`src/rtl/seq_coef_mult_pkg.sv`:
```
// seq_coef_mult_pkg: shared state encoding and default coefficient set for seq_coef_mult.
package seq_coef_mult_pkg;
  typedef enum logic [1:0] {ST_IDLE, ST_CALC, ST_OUT} state_t;
  localparam logic [15:0] DEF_COEFS = {4'd8, 4'd7, 4'd3, 4'd1};
endpackage

```
`src/rtl/seq_coef_mult_sa_mult_core.sv`:
```
// sa_mult_core: bit-serial shift-add datapath; one coefficient bit per step.
module sa_mult_core #(
  parameter int DW = 8,
  parameter int CW = 4
) (
  input  logic             clk,
  input  logic             rst,
  input  logic             start,
  input  logic             clr,
  input  logic             step,
  input  logic [DW-1:0]    d,
  input  logic [CW-1:0]    coef,
  output logic             done,
  output logic [DW+CW-1:0] res
);
  localparam int BW = CW > 1 ? $clog2(CW) : 1;
  logic [DW-1:0]    d_reg_q;
  logic [DW+CW-1:0] acc_q;
  logic [BW-1:0]    bit_cnt_q;
  assign done = bit_cnt_q == BW'(CW - 1);
  // res is the accumulator including the current bit, so the last step's sum is the product
  assign res  = acc_q + (coef[bit_cnt_q] ? ({{CW{1'b0}}, d_reg_q} << bit_cnt_q) : '0);
  always_ff @(posedge clk or negedge rst) begin
    if (!rst) begin
      d_reg_q   <= '0;
      acc_q     <= '0;
      bit_cnt_q <= '0;
    end else if (start) begin
      d_reg_q   <= d;
      acc_q     <= '0;
      bit_cnt_q <= '0;
    end else if (clr) begin
      acc_q     <= '0;
      bit_cnt_q <= '0;
    end else if (step) begin
      acc_q     <= res;
      bit_cnt_q <= bit_cnt_q + 1'b1;
    end
  end
endmodule

```
`src/rtl/seq_coef_mult.sv`:
```
// seq_coef_mult: streams d*COEF[i] for every coefficient, computed bit-serially, valid/ready on both sides.
module seq_coef_mult
  import seq_coef_mult_pkg::*;
#(
  parameter int                   DW    = 8,
  parameter int                   CW    = 4,
  parameter int                   NCOEF = 4,
  parameter logic [NCOEF*CW-1:0]  COEFS = DEF_COEFS,
  localparam int                  OW    = DW + CW,
  localparam int                  IW    = NCOEF > 1 ? $clog2(NCOEF) : 1
) (
  input  logic          clk,
  input  logic          rst,
  input  logic          in_valid,
  output logic          in_ready,
  input  logic [DW-1:0] d,
  output logic          out_valid,
  input  logic          out_ready,
  output logic [OW-1:0] out,
  output logic [IW-1:0] out_idx,
  output logic          out_last
);
  state_t        state_q, state_d;
  logic [IW-1:0] idx_q, idx_d, out_idx_q, out_idx_d;
  logic [OW-1:0] out_q, out_d, res;
  logic          in_ready_q, in_ready_d, out_valid_q, out_valid_d, out_last_q, out_last_d;
  logic          start, clr, step, done;
  sa_mult_core #(.DW(DW), .CW(CW)) u_core (
    .clk  (clk),
    .rst  (rst),
    .start(start),
    .clr  (clr),
    .step (step),
    .d    (d),
    .coef (COEFS[idx_q*CW +: CW]),
    .done (done),
    .res  (res)
  );
  always_comb begin
    state_d     = state_q;
    idx_d       = idx_q;
    in_ready_d  = in_ready_q;
    out_valid_d = out_valid_q;
    out_d       = out_q;
    out_idx_d   = out_idx_q;
    out_last_d  = out_last_q;
    start       = 1'b0;
    clr         = 1'b0;
    step        = 1'b0;
    case (state_q)
      ST_IDLE: if (in_valid && in_ready_q) begin
        start      = 1'b1;
        idx_d      = '0;
        in_ready_d = 1'b0;
        state_d    = ST_CALC;
      end
      ST_CALC: begin
        step = 1'b1;
        if (done) begin
          out_d       = res;
          out_idx_d   = idx_q;
          out_last_d  = idx_q == IW'(NCOEF - 1);
          out_valid_d = 1'b1;
          state_d     = ST_OUT;
        end
      end
      ST_OUT: if (out_ready) begin
        out_valid_d = 1'b0;
        if (out_last_q) begin
          in_ready_d = 1'b1;
          state_d    = ST_IDLE;
        end else begin
          idx_d   = idx_q + 1'b1;
          clr     = 1'b1;
          state_d = ST_CALC;
        end
      end
      default: state_d = ST_IDLE;
    endcase
  end
  always_ff @(posedge clk or negedge rst) begin
    if (!rst) begin
      state_q     <= ST_IDLE;
      idx_q       <= '0;
      in_ready_q  <= 1'b1;
      out_valid_q <= 1'b0;
      out_q       <= '0;
      out_idx_q   <= '0;
      out_last_q  <= 1'b0;
    end else begin
      state_q     <= state_d;
      idx_q       <= idx_d;
      in_ready_q  <= in_ready_d;
      out_valid_q <= out_valid_d;
      out_q       <= out_d;
      out_idx_q   <= out_idx_d;
      out_last_q  <= out_last_d;
    end
  end
  assign in_ready  = in_ready_q;
  assign out_valid = out_valid_q;
  assign out       = out_q;
  assign out_idx   = out_idx_q;
  assign out_last  = out_last_q;
endmodule

```
`config.mk`:
```
export PLATFORM = ihp-sg13g2
export DESIGN_NAME = seq_coef_mult
export DESIGN_NICKNAME = d
export VERILOG_FILES = /design/src/rtl/seq_coef_mult_pkg.sv /design/src/rtl/seq_coef_mult_sa_mult_core.sv /design/src/rtl/seq_coef_mult.sv
export SDC_FILE = /design/constraint.sdc
export NUM_CORES = 1
export LEC_CHECK = 0
export ABC_AREA = 1
export BUFFER_PORTS_ARGS = -buffer_cell sg13g2_buf_2
export CORE_MARGIN = 22
export CORE_UTILIZATION = 55
export DETAILED_ROUTE_END_ITERATION = 10
export GPL_ROUTABILITY_DRIVEN = 0
export PLACE_DENSITY_LB_ADDON = 0.2
export SLEW_MARGIN = 40
export SYNTH_ARGS = -nofsm -noshare
export SYNTH_HDL_FRONTEND = slang
export SYNTH_HIERARCHICAL = 1
export SYNTH_SLANG_ARGS = --single-unit
```
`constraint.sdc`:
```
create_clock -name clk -period 2.2 [get_ports clk]
set_input_delay 0.22 -clock clk [delete_from_list [all_inputs] [get_ports clk]]
set_output_delay 0.22 -clock clk [all_outputs]
set_load 0.05 [all_outputs]
```
After elaboration in Yosys (flattened, before gate mapping):

Cells that the tools add are included.

* add/subtract/negate cells: 3
* $lt $le $gt $ge: 1
* equal/unequal tests: 9
* shifts and indexed selects: 2
* multiplexer cells: 31
* reductions and logical operators: 10

Operator list (count)
* two-way mux 12 bit: 4
* two-way mux 2 bit: 9
* variable part select 16 x 5 -> 4 bit (first input constant): 1
* two-way mux 1 bit: 13
* adder 12 bit: 1
* << shifter 8 x 2 -> 12 bit: 1
* inequality test 2 bit (second input constant): 5
* AND reduction 4 bit: 2
* == test 2 bit (second input constant): 3
* case mux 2 bit (3 select lines): 1
* AND reduction 3 bit: 2
* adder 2 x 1 -> 2 bit (second input constant): 2
* case mux 1 bit (2 select lines): 2
* case mux 2 bit (2 select lines): 1
* nonzero test 2 bit: 2
* < comparator 2 x 3 -> 1 bit (second input constant): 1
* nonzero test 3 bit: 1
* binary-select mux 1 bit (select 2 bit): 1
* == test 2 x 1 -> 1 bit (second input constant): 1
* zero test 2 bit: 1
* AND reduction 2 bit: 1
* logical AND 1 bit: 1

* flip-flop bits (word level): 43
* output and inout port bits: 17

Depth between registers and ports, before layout:

Gate-level depths: netlist (run 1).

* word-level depth: 8
* depth in mapped cells: 22
* depth with buffers taken out: 22

Modules after synthesis:

Netlist (run 1), hierarchy kept.

By module, submodules not included
* sa_mult_core: times used 1, cells an instance 227, area each 2848.6 µm², sequential area each 1077.8 µm²
* seq_coef_mult: times used 1, cells an instance 85, area each 1730.9 µm², sequential area each 1028.8 µm²

Worst setup path before layout (run 1):

Ideal clock, no wire load.

* path kind: reg2reg
* from: reg idx_q[0]
* to: reg out_q[10] (netlist: out[10])
* setup time: 124 ps
* arrival: 1683 ps
* data required time: 2076 ps
* slack: 393 ps
* stages on the path, launching flop included: 21
* clock period less this slack: 1807 ps
* cells stage by stage: dfrbpq_1 xnor2_1 inv_1 nand2b_1 nand2_1 nand2_2 nand3_1 nor2b_1 nand2_1 nand2_2 nand2_2 nand2_2 nand2_2 nand3_1 nand2_2 nand2_2 nand3_1 nand2_1 nand3_1 and2_1 mux2_2

* cells in the longest elaborated chain, start to end: 5

Ends and longest elaborated chain
* start: declaration: RTL line seq_coef_mult.sv:24 `logic [IW-1:0] idx_q, idx_d, out_idx_q, out_idx_d;`
* start signal: assignment: RTL line seq_coef_mult.sv:92 `idx_q <= idx_d;`
* variable part select 16 x 5 -> 4 bit: RTL line seq_coef_mult.sv:35 `.coef (COEFS[idx_q*CW +: CW]),`
* binary-select mux 1 bit (select 2 bit): RTL line seq_coef_mult_sa_mult_core.sv:22 `assign res = acc_q + (coef[bit_cnt_q] ? ({{CW{1'b0}}, d_reg_q} << bit_cnt_q) : '0);`
* two-way mux 1 bit (implied by the code): RTL line seq_coef_mult_sa_mult_core.sv:22
* two-way mux 12 bit: RTL line seq_coef_mult_sa_mult_core.sv:22
* adder 12 bit: RTL line seq_coef_mult_sa_mult_core.sv:22
* via res[10]: RTL line seq_coef_mult.sv:25 `logic [OW-1:0] out_q, out_d, res;`
* end signal: assignment: RTL line seq_coef_mult.sv:95 `out_q <= out_d;`
* end: declaration: RTL line seq_coef_mult.sv:25

The timed path passes the listed nets, and every way through them passes these cells. The select of a mux whose other input is x is not followed.
A chain may end at the register's enable or synchronous reset.

Worst setup path after layout (run 1):

Same ends and word-level chain as after synthesis.

==> results of run 1 <==
cell families after synthesis:
| kind of cell | share of synthesized area (%) |
|---|---|
| buffers and inverters | 9.23 |
| flip-flops | 46.0 |
| XOR/XNOR | 3.49 |
| AO/OA/AOI/OAI | 8.84 |
| multiplexers | 6.30 |
| AND/OR/NAND/NOR | 26.1 |
power by group:
part / total (µW) / internal, µW / switching (µW)
Combinational: 1340 / 507 / 834
Clock: 333 / 157 / 175
Sequential: 1600 / 1460 / 133
path summary, 6_finish.rpt:
path / start / to / slack (ns) / cells past startpoint
worst max-delay path: idx_q[0]$_DFFE_PN0P_ / out[10]$_DFFE_PN0P_ / 0.19 / 20
worst min-delay path: d[3] / u_core/d_reg_q[3]$_DFFE_PN0P_ / 0.15 / 3
worst max register to register: idx_q[0]$_DFFE_PN0P_ / out[10]$_DFFE_PN0P_ / 0.19 / 20
worst min register to register: u_core/acc_q[10]$_DFFE_PN0P_ / u_core/acc_q[10]$_DFFE_PN0P_ / 0.30 / 2
max in group asynchronous: rst / u_core/d_reg_q[6]$_DFFE_PN0P_ / 1.45 / 3
min in group asynchronous: rst / u_core/acc_q[9]$_DFFE_PN0P_ / 0.23 / 1
metal layers:
| metal | up-vias | routed length (µm) |
|---|---|---|
| Metal1 | 1121 | - |
| Metal2 | 902 | 4160 |
| Metal4 | 0 | 70 |
| Metal3 | 17 | 3220 |
| Metal5 | - | 0 |
critical path, stage by stage (launching register included):
cell	delay [ns]
dfrbpq_2	0.22
xnor2_1	0.12
inv_1	0.05
nand2b_2	0.10
nand3_1	0.13
nor2b_2	0.11
a21oi_2	0.09
o21ai_1	0.13
nand2_1	0.08
nand2_2	0.05
nand2_2	0.05
nand2_2	0.04
nand2_2	0.05
nand3_1	0.06
nand2_2	0.07
nand2_2	0.04
nand3_1	0.10
nand2_1	0.08
nand3_1	0.10
and2_1	0.10
mux2_2	0.13
cells in the mapped netlist:
master    instances
a21oi_1           8
a21oi_2           1
and2_1            6
buf_1             3
buf_16            2
buf_2             1
buf_4             1
buf_8             1
dfrbpq_1         43
inv_1            40
inv_16            1
inv_4             1
mux2_1            6
mux2_2            9
nand2_1          77
nand2_2           8
nand2b_1          6
nand3_1          17
nor2_1           22
nor2_2            2
nor2b_1           7
nor2b_2           2
nor3_1            2
o21ai_1          35
xnor2_1           6
xor2_1            5
metrics by stage:
stage | setup slack (ns) | utilization, % | area (µm²) | hold slack (ns) | power [µW]
after detailed placement | 0.0884 | 60.8 | 4800 | 0.291 | 2920
after floorplan | 0.393 | - | 4580 | 0.271 | 2660
after CTS | 0.0749 | 62.8 | 4960 | 0.145 | 3250
after global placement | 0.183 | 60.8 | 4800 | 0.284 | 2880
after global routing | -0.0171 | 63.5 | 5010 | 0.139 | 3480
final | 0.186 | 63.5 | 5010 | 0.153 | 3270
area by class of cell:
| type | instances | share of cell area, % |
|---|---|---|
| multi-input combinational | 219 | 41.1 |
| timing repair buffer | 49 | 8.23 |
| sequential | 43 | 42.2 |
| inverter | 42 | 5.26 |
| clock buffer | 9 | 2.61 |
| clock inverter | 5 | 0.544 |
repair_timing:
action / in CTS / in global routing
setup buffers: 0 / 4
setup endpoints to repair: 0 / 3
resized for setup: 0 / 9
hold endpoints to repair: 0 / 0
registers in the layout, indices dropped and copies added, names as in the netlist:
register and flops:
u_core/d_reg_q 8, out 12, idx_q 2, u_core/acc_q 12, state_q 2, out_valid 1, out_idx 2, in_ready 1
out_last 1, u_core/bit_cnt_q 2
==> flow_metrics.py, run 1 <==
metrics = {
    "grt": {
        "grt_max_degree": 9,
        "antenna_found_initial": 0,
        "metal3_usage_pct": 9.32,
        "grt_pass1_wl_um": 12600,
        "track_usage_pct": 6.18,
        "gr-total-overflow": 0,
        "use_metal2_pct": 16.3,
        "busiest_layer": "Metal2",
        "grt_util_metal4_pct": 0.0263,
        "first_global_vias": 2166,
    },
    "cts": {
        "cts_buffer_depth": 2,
        "clk_latency_ns": 0.23,
        "clock-sinks": 43,
        "h-tree-depth": 3,
        "cts_root_buffer": "buf_4",
        "cts_buffers": 9,
        "cts_hold_buf": 0,
        "tritoncts": "done",
        "path_clk_slew_ns": 0.05,
    },
    "power_and_ir_drop": {
        "power.density_nw_per_um2": 653,
        "vdd_ir_drop_max_mv": 11.2,
        "p_leak_uw": 0.198,
    },
    "logic_synthesis": {
        "syn_inst": 312,
        "avgSynthCellArea_um2": 14.7,
        "synth_cell_types": 26,
        "synth_area_um2": 4580,
        "ys_warn_count": 4,
        "yosysTopAreaCell": "dfrbpq_1",
        "yosysSeqAreaShare_pct": 46.0,
        "yosys-top-cells-area": "dfrbpq_1, nand2_1, o21ai_1",
        "ys_seq_elements": 43,
        "syn_nets": 324,
        "synth_top_area_share_pct": 46.0,
    },
    "layout": {
        "syn_to_final_growth_pct": 9.31,
        "nFillCells": 446,
        "drive_above_1_share_pct": 19.1,
        "multi_input_area_um2": 2060,
        "insertedDiodeCount": 0,
        "mostFrequentLayoutCell": "nand2_1",
        "final_cell_mix": "nand2_1, inv_1, dfrbpq_1",
        "finalNonFillerCells": 367,
        "fin_nets": 376,
        "seq_area_um2": 2110,
    },
    "die": {
        "initial_core_util_pct": 58.1,
        "core_um2": 7890,
        "row_count": 23,
        "taps": 0,
        "die_area_um2": 18300,
        "io_pins": 29,
        "fp.dieW_um": 135,
        "dieHeight_um": 135,
    },
    "sta": {
        "slew_headroom_pct": 90.8,
        "slew_violations": 0,
        "skew_ns": 0.00627,
        "worst_slew_pin_slew_ns": 0.231,
        "clock.fmax_ghz": 0.497,
        "fanout_violations": 0,
        "hold_viol": 0,
        "finalSetupViolations": 0,
        "fin_crit_sh_pct": 91.5,
        "fin_setup_tns_ns": 0,
        "min_period_ns": 2.01,
    },
    "worst_setup_path": {
        "critical_path.max_fanout": 6,
        "start_kind": "flop",
        "cp.required_ns": 2.32,
        "critPathCaptureType": "flop",
        "arrival_ns": 2.13,
        "crit_type": "reg2reg",
    },
    "place": {
        "numPortBuffers": 28,
        "place_hpwl_um": 5960,
        "dp_cells": 349,
    },
    "drt": {
        "drt_iter0_markers": 97,
        "firstDrtPassIters": 4,
        "post_drt_via_cell_ratio": 5.56,
        "antenna_left": 0,
        "wl_um": 7450,
        "remaining_drc_errors": 0,
        "post_drt_wl_per_cell_um": 20.3,
        "vias": 2040,
    },
    "status": {
        "status": "complete, no violations",
    },
    "min_path": {
        "hold_path_class": "in2reg",
    },
    "flow_run": {
        "maxCapViolations": 0,
    },
}
Note: power is estimated with default switching activity, not from simulation.
==> run 2, diff against run 1 <==
--- a/config.mk
+++ b/config.mk
@@ -5,7 +5,6 @@
 export SDC_FILE = /design/constraint.sdc
 export NUM_CORES = 1
 export LEC_CHECK = 0
-export ABC_AREA = 1
 export BUFFER_PORTS_ARGS = -buffer_cell sg13g2_buf_2
 export CORE_MARGIN = 22
 export CORE_UTILIZATION = 55
==> run 2 against run 1 <==
  * Worst hold slack got worse by 0.010 ns
  * Largest power group unchanged
  * Via count rose by 9.5%
  * Flip-flop and latch count did not move
==> flow_metrics.py, run 2 <==
metrics = {
    "layout": {
        "nFillCells": 431,
        "final_cell_mix": "dfrbpq_1, buf_2, buf_1",
        "insertedDiodeCount": 0,
        "seq_area_um2": 2110,
        "mostFrequentLayoutCell": "dfrbpq_1",
        "fin_nets": 369,
        "multi_input_area_um2": 2570,
        "drive_above_1_share_pct": 14.4,
        "finalNonFillerCells": 360,
        "syn_to_final_growth_pct": 11.4,
        "post-route-util_pct": 63.9,
    },
    "worst_setup_path": {
        "critical_path_depth": 14,
        "start_kind": "flop",
        "arrival_ns": 2.24,
        "cpPeakStageDelay_ns": 0.24,
        "critical_path.max_fanout": 5,
        "crit_chain": "xor2_1 -> buf_1 -> nand3_1 -> a21oi_2 -> a221oi_1 -> buf_2 -> nand2b_1 -> a21o_2 -> nand3_1 -> nand4_1 -> a22oi_1 -> a221oi_1 -> nand3b_1 -> mux2_1",
        "slowest_stage": "a22oi_1",
        "cpLargestDelayFamily": "compound AO/OA/AOI/OAI gates",
        "crit_buf_inv": 2,
        "critPathCaptureType": "flop",
        "reg2reg_from": "idx_q[0]$_DFFE_PN0P_",
        "rr_endpoint": "out[11]$_DFFE_PN0P_",
        "crit_type": "reg2reg",
        "ff2ff_path_depth": 14,
        "rrSetupSlack_ns": 0.07,
        "cp.required_ns": 2.32,
    },
    "sta": {
        "slew_violations": 0,
        "clock.fmax_ghz": 0.470,
        "hold_viol": 0,
        "min_period_ns": 2.13,
        "slew_headroom_pct": 87.6,
        "finalSetupViolations": 0,
        "fin_crit_sh_pct": 96.7,
        "skew_ns": 0.00545,
        "fin_setup_tns_ns": 0,
        "worst_slew_pin_slew_ns": 0.310,
        "fin_hold_ws_ns": 0.143,
        "fanout_violations": 0,
    },
    "drt": {
        "remaining_drc_errors": 0,
        "firstDrtPassIters": 4,
        "drt_iter0_markers": 123,
        "wl_um": 8240,
        "post_drt_via_cell_ratio": 6.20,
        "vias": 2233,
        "post_drt_wl_per_cell_um": 22.9,
        "antenna_left": 0,
    },
    "logic_synthesis": {
        "ys_warn_count": 4,
        "yosysTopAreaCell": "dfrbpq_1",
        "synth_top_area_share_pct": 43.1,
        "synth_most_common_cell": "dfrbpq_1",
        "yosys-top-cells-area": "dfrbpq_1, mux2_1, xnor2_1",
        "syn_nets": 305,
        "synth_area_um2": 4890,
        "synth-main-ff-cell": "dfrbpq_1",
        "ys_seq_elements": 43,
        "syn_inst": 293,
        "yosysSeqAreaShare_pct": 43.1,
        "ys_top_cells_by_count": "dfrbpq_1, nor2_1, mux2_1, nand2_1, a21oi_1",
        "synth_cell_types": 31,
        "avgSynthCellArea_um2": 16.7,
    },
    "cts": {
        "clock-sinks": 43,
        "cts_buffers": 9,
        "cts_hold_buf": 0,
        "path_clk_slew_ns": 0.05,
        "h-tree-depth": 3,
        "tritoncts": "done",
        "clk_latency_ns": 0.23,
        "cts_root_buffer": "buf_4",
        "cts_buffer_depth": 2,
    },
    "status": {
        "status": "complete, no violations",
    },
    "power_and_ir_drop": {
        "p_int_uw": 1180,
        "comb_power_share_pct": 1.6,
        "pwr-share-seq_pct": 73.9,
        "p_sw_share_pct": 14.0,
        "p_leak_uw": 0.223,
        "switching_power_uw": 191,
        "clkPwrFrac_pct": 24.5,
        "vdd_ir_drop_max_mv": 4.07,
        "power.density_nw_per_um2": 251,
    },
    "min_path": {
        "hold_depth": 2,
        "min_from": "out_ready",
        "hold_path_class": "in2reg",
        "holdPathEnd": "state_q[1]$_DFFE_PN0P_",
    },
    "die": {
        "core_um2": 8530,
        "io_pins": 29,
        "taps": 0,
        "initial_core_util_pct": 57.3,
        "fp.dieW_um": 138,
        "dieHeight_um": 138,
        "row_count": 24,
        "die_area_um2": 19100,
    },
    "grt": {
        "gr-total-overflow": 0,
        "track_usage_pct": 6.08,
        "antenna_found_initial": 0,
        "first_global_vias": 2197,
        "grt_max_degree": 9,
        "grt_pass1_wl_um": 13300,
    },
    "place": {
        "place_hpwl_um": 6250,
        "dp_cells": 334,
        "numPortBuffers": 28,
    },
    "flow_run": {
        "maxCapViolations": 0,
    },
}
[run 2: cell types whose count changed after synthesis, sizes merged, moves of 6 or more]
| cell | previous run | this run |
|---|---|---|
| nor2b | 9 | 15 |
| o21ai | 35 | 12 |
| nand3b | 0 | 9 |
| and2 | 6 | 12 |
| mux2 | 15 | 26 |
| a21oi | 9 | 20 |
| a22oi | 0 | 7 |
| inv | 42 | 16 |
| xnor2 | 6 | 15 |
| nand2 | 85 | 24 |
[run 2: how the worst max path moves through the flow]
stage                    startpoint                   to  slack, ns
2_1_floorplan  idx_q[0]$_DFFE_PN0P_  out[11]$_DFFE_PN0P_       0.14
3_3_place_gp   idx_q[0]$_DFFE_PN0P_  out[11]$_DFFE_PN0P_       0.07
3_5_place_dp   idx_q[0]$_DFFE_PN0P_  out[11]$_DFFE_PN0P_       0.03
4_1_cts        idx_q[0]$_DFFE_PN0P_  out[11]$_DFFE_PN0P_       0.01
5_1_grt        idx_q[0]$_DFFE_PN0P_  out[11]$_DFFE_PN0P_      -0.04
6_report       idx_q[0]$_DFFE_PN0P_  out[11]$_DFFE_PN0P_       0.07
[run 2: power groups by stage]
stage	logic [µW]	clock network [µW]	registers, µW
2_1_floorplan	1.92	0	1020
3_3_place_gp	20.8	0	1020
3_5_place_dp	21.3	0	1020
4_1_cts	21.3	349	1010
5_1_grt	23.0	376	1010
6_report	21.3	335	1010
[run 2: layout make-up]
type | instances | share of cell area, %
clock buffer | 9 | 2.40
sequential | 43 | 38.7
multi-input combinational | 224 | 47.2
clock inverter | 5 | 0.499
inverter | 16 | 1.60
timing repair buffer | 63 | 9.55
[run 2: logic make-up after synthesis]
kind of cell | after synthesis | synth area share, %
AO/OA/AOI/OAI | 46 | 9.75
buffers and inverters | 26 | 4.60
multiplexers | 31 | 13.5
AND/OR/NAND/NOR | 126 | 22.8
XOR/XNOR | 21 | 6.23
flip-flops | 43 | 43.1
[run 2: metal layers]
layer	up-vias	routed length, µm	track usage, %
Metal1	1189	-	-
Metal2	1003	4470	15.3
Metal3	41	3580	9.70
Metal4	0	190	0
Metal5	-	0	0
[run 2: repair_timing]
action                                 4_1_cts  5_1_grt
resized for setup                            0       10
endpoints found under the hold margin        0        0
setup buffers                                0       12
setup endpoints to repair                    0        6
[run 2: metrics by stage]
stage                     setup slack, ns  instance area (µm²)  total power [µW]
after floorplan                     0.138                 4890              1030
after global placement             0.0733                 5180              1040
after detailed placement           0.0308                 5180              1050
after CTS                          0.0124                 5340              1380
after global routing              -0.0448                 5450              1410
final                              0.0731                 5450              1370
==> run 3, diff against run 2 <==
--- a/config.mk
+++ b/config.mk
@@ -7,11 +7,12 @@
 export LEC_CHECK = 0
 export BUFFER_PORTS_ARGS = -buffer_cell sg13g2_buf_2
 export CORE_MARGIN = 22
-export CORE_UTILIZATION = 55
+export CORE_UTILIZATION = 59
 export DETAILED_ROUTE_END_ITERATION = 10
 export GPL_ROUTABILITY_DRIVEN = 0
+export GPL_TIMING_DRIVEN = 1
 export PLACE_DENSITY_LB_ADDON = 0.2
-export SLEW_MARGIN = 40
+export SLEW_MARGIN = 15
 export SYNTH_ARGS = -nofsm -noshare
 export SYNTH_HDL_FRONTEND = slang
 export SYNTH_HIERARCHICAL = 1
==> run 3 against run 2 <==
  * First-iteration DRC count fell by 20%
  * Wire length shrank 1.7%
  * Die area is 4.7% lower
  * Final area shrank 0.93%
  * Clock skew hardly changed
  * Global-route usage rose by 0.19 points
  * Sequential share of layout area is 0.33 points higher
  * Cell count is 1.9% lower
  * Highest routed layer unchanged
==> flow_metrics.py, run 3 (synthesis gave the netlist of run 2 again) <==
metrics = {
    "status": {
        "status": "complete, no violations",
    },
    "layout": {
        "fin_nets": 362,
        "syn_to_final_growth_pct": 10.3,
        "mostFrequentLayoutCell": "dfrbpq_1",
        "finalNonFillerCells": 353,
        "final_cell_mix": "dfrbpq_1, buf_2, nor2_1",
        "insertedDiodeCount": 0,
        "drive_above_1_share_pct": 14.2,
    },
    "grt": {
        "antenna_found_initial": 0,
        "grt_pass1_wl_um": 12700,
        "grt_max_degree": 9,
        "gr-total-overflow": 0,
        "track_usage_pct": 6.26,
        "first_global_vias": 2074,
    },
    "worst_setup_path": {
        "rrSetupSlack_ns": 0.13,
        "arrival_ns": 2.18,
        "rr_endpoint": "out[11]$_DFFE_PN0P_",
        "crit_chain": "xor2_1 -> mux4_1 -> buf_2 -> and2_1 -> a21oi_1 -> o21ai_1 -> a21o_2 -> nand3_1 -> nand4_1 -> a22oi_1 -> a221oi_1 -> nand3b_1 -> mux2_1",
        "cp.required_ns": 2.31,
        "cpLargestDelayFamily": "compound AO/OA/AOI/OAI gates",
        "ff2ff_path_depth": 13,
        "cp-startpoint": "idx_q[0]$_DFFE_PN0P_",
        "start_kind": "flop",
        "crit_end": "out[11]$_DFFE_PN0P_",
        "critPathCaptureType": "flop",
        "critical_path.max_fanout": 6,
        "crit_type": "reg2reg",
        "cpPeakStageDelay_ns": 0.25,
        "crit_buf_inv": 1,
        "slowest_stage": "mux4_1",
        "critical_path_depth": 13,
        "reg2reg_from": "idx_q[0]$_DFFE_PN0P_",
    },
    "drt": {
        "vias": 2170,
        "drt_iter0_markers": 99,
        "post_drt_wl_per_cell_um": 22.9,
        "post_drt_via_cell_ratio": 6.15,
        "firstDrtPassIters": 4,
        "wl_um": 8100,
        "antenna_left": 0,
        "remaining_drc_errors": 0,
    },
    "power_and_ir_drop": {
        "clkPwrFrac_pct": 24.7,
        "pwr-share-seq_pct": 73.8,
        "power.density_nw_per_um2": 254,
        "p_leak_uw": 0.184,
        "p_int_uw": 1180,
        "switching_power_uw": 194,
        "p_sw_share_pct": 14.2,
        "vdd_ir_drop_max_mv": 2.62,
        "comb_power_share_pct": 1.5,
    },
    "die": {
        "io_pins": 29,
        "taps": 0,
        "initial_core_util_pct": 62.0,
        "core_um2": 7890,
        "dieHeight_um": 135,
        "row_count": 23,
        "die_area_um2": 18200,
        "fp.dieW_um": 135,
    },
    "sta": {
        "fin_hold_ws_ns": 0.150,
        "fanout_violations": 0,
        "skew_ns": 0.00573,
        "min_period_ns": 2.07,
        "hold_viol": 0,
        "finalSetupViolations": 0,
        "worst_slew_pin_slew_ns": 0.400,
        "clock.fmax_ghz": 0.484,
        "slew_violations": 0,
        "fin_crit_sh_pct": 94.0,
        "slew_headroom_pct": 84.0,
        "fin_setup_tns_ns": 0,
    },
    "cts": {
        "h-tree-depth": 3,
        "cts_buffers": 9,
        "cts_hold_buf": 0,
        "clock-sinks": 43,
        "cts_buffer_depth": 2,
        "cts_root_buffer": "buf_4",
        "clk_latency_ns": 0.23,
        "tritoncts": "done",
        "path_clk_slew_ns": 0.04,
    },
    "flow_run": {
        "maxCapViolations": 0,
    },
    "place": {
        "place_hpwl_um": 6280,
        "numPortBuffers": 28,
        "dp_cells": 334,
    },
    "min_path": {
        "hold_path_class": "in2reg",
    },
}
run 3: through the flow:
| stage | power, µW | util [%] | area [µm²] | setup slack, ns |
|---|---|---|---|---|
| after global routing | 1410 | 68.5 | 5400 | -0.00100 |
| final | 1370 | 68.5 | 5400 | 0.133 |
| after floorplan | 1030 | - | 4890 | 0.138 |
| after detailed placement | 1050 | 65.8 | 5190 | 0.0355 |
| after CTS | 1380 | 67.8 | 5350 | 0.0233 |
| after global placement | 1040 | 65.8 | 5190 | 0.108 |
run 3: layout make-up:
type	instances	area (µm²)
clock inverter	5	27.2
inverter	16	87.1
multi-input combinational	224	2570
sequential	43	2110
clock buffer	9	131
fill	385	2490
timing repair buffer	56	477
run 3: what timing repair did:
| item | CTS | global route |
|---|---|---|
| setup buffers | 0 | 5 |
| endpoints found under the setup margin | 0 | 6 |
| gates resized for setup | 0 | 4 |
| hold endpoints to repair | 0 | 0 |
run 3: how the worst min path moves through the flow:
stage	depth (start not counted)	slack (ns)	endpoint	startpoint
4_1_cts	2	0.13	state_q[1]$_DFFE_PN0P_	out_ready
3_5_place_dp	2	0.29	out_idx[1]$_DFFE_PN0P_	out_idx[1]$_DFFE_PN0P_
3_3_place_gp	2	0.28	out_idx[1]$_DFFE_PN0P_	out_idx[1]$_DFFE_PN0P_
5_1_grt	3	0.13	u_core/d_reg_q[1]$_DFFE_PN0P_	d[1]
6_report	2	0.15	state_q[1]$_DFFE_PN0P_	out_ready
2_1_floorplan	1	0.30	state_q[1]$_DFFE_PN0P_	out_ready
run 3: power groups by stage:
| stage | Clock, µW | Sequential [µW] | Combinational [µW] |
|---|---|---|---|
| after floorplan | 0 | 1020 | 1.92 |
| after global placement | 0 | 1020 | 20.6 |
| after detailed placement | 0 | 1020 | 21.1 |
| after CTS | 353 | 1010 | 21.2 |
| after global routing | 378 | 1010 | 22.8 |
| final | 339 | 1010 | 20.9 |
run 3: worst register-to-register path: stages (launching register included):
cell,delay (ns)
dfrbpq_2,0.22
xor2_1,0.14
mux4_1,0.25
buf_2,0.11
and2_1,0.11
a21oi_1,0.09
o21ai_1,0.07
a21o_2,0.16
nand3_1,0.06
nand4_1,0.18
a22oi_1,0.23
a221oi_1,0.12
nand3b_1,0.11
mux2_1,0.12
run 3: layer usage:
metal   vias to the layer above  wire (µm)  part of all wire [%]  GRT usage (%)
Metal4                        0        243                   3.0              0
Metal1                     1176          -                     -              -
Metal3                       36       3450                    43           9.11
Metal5                        -          0                     0              0
Metal2                      958       4410                    54           16.9
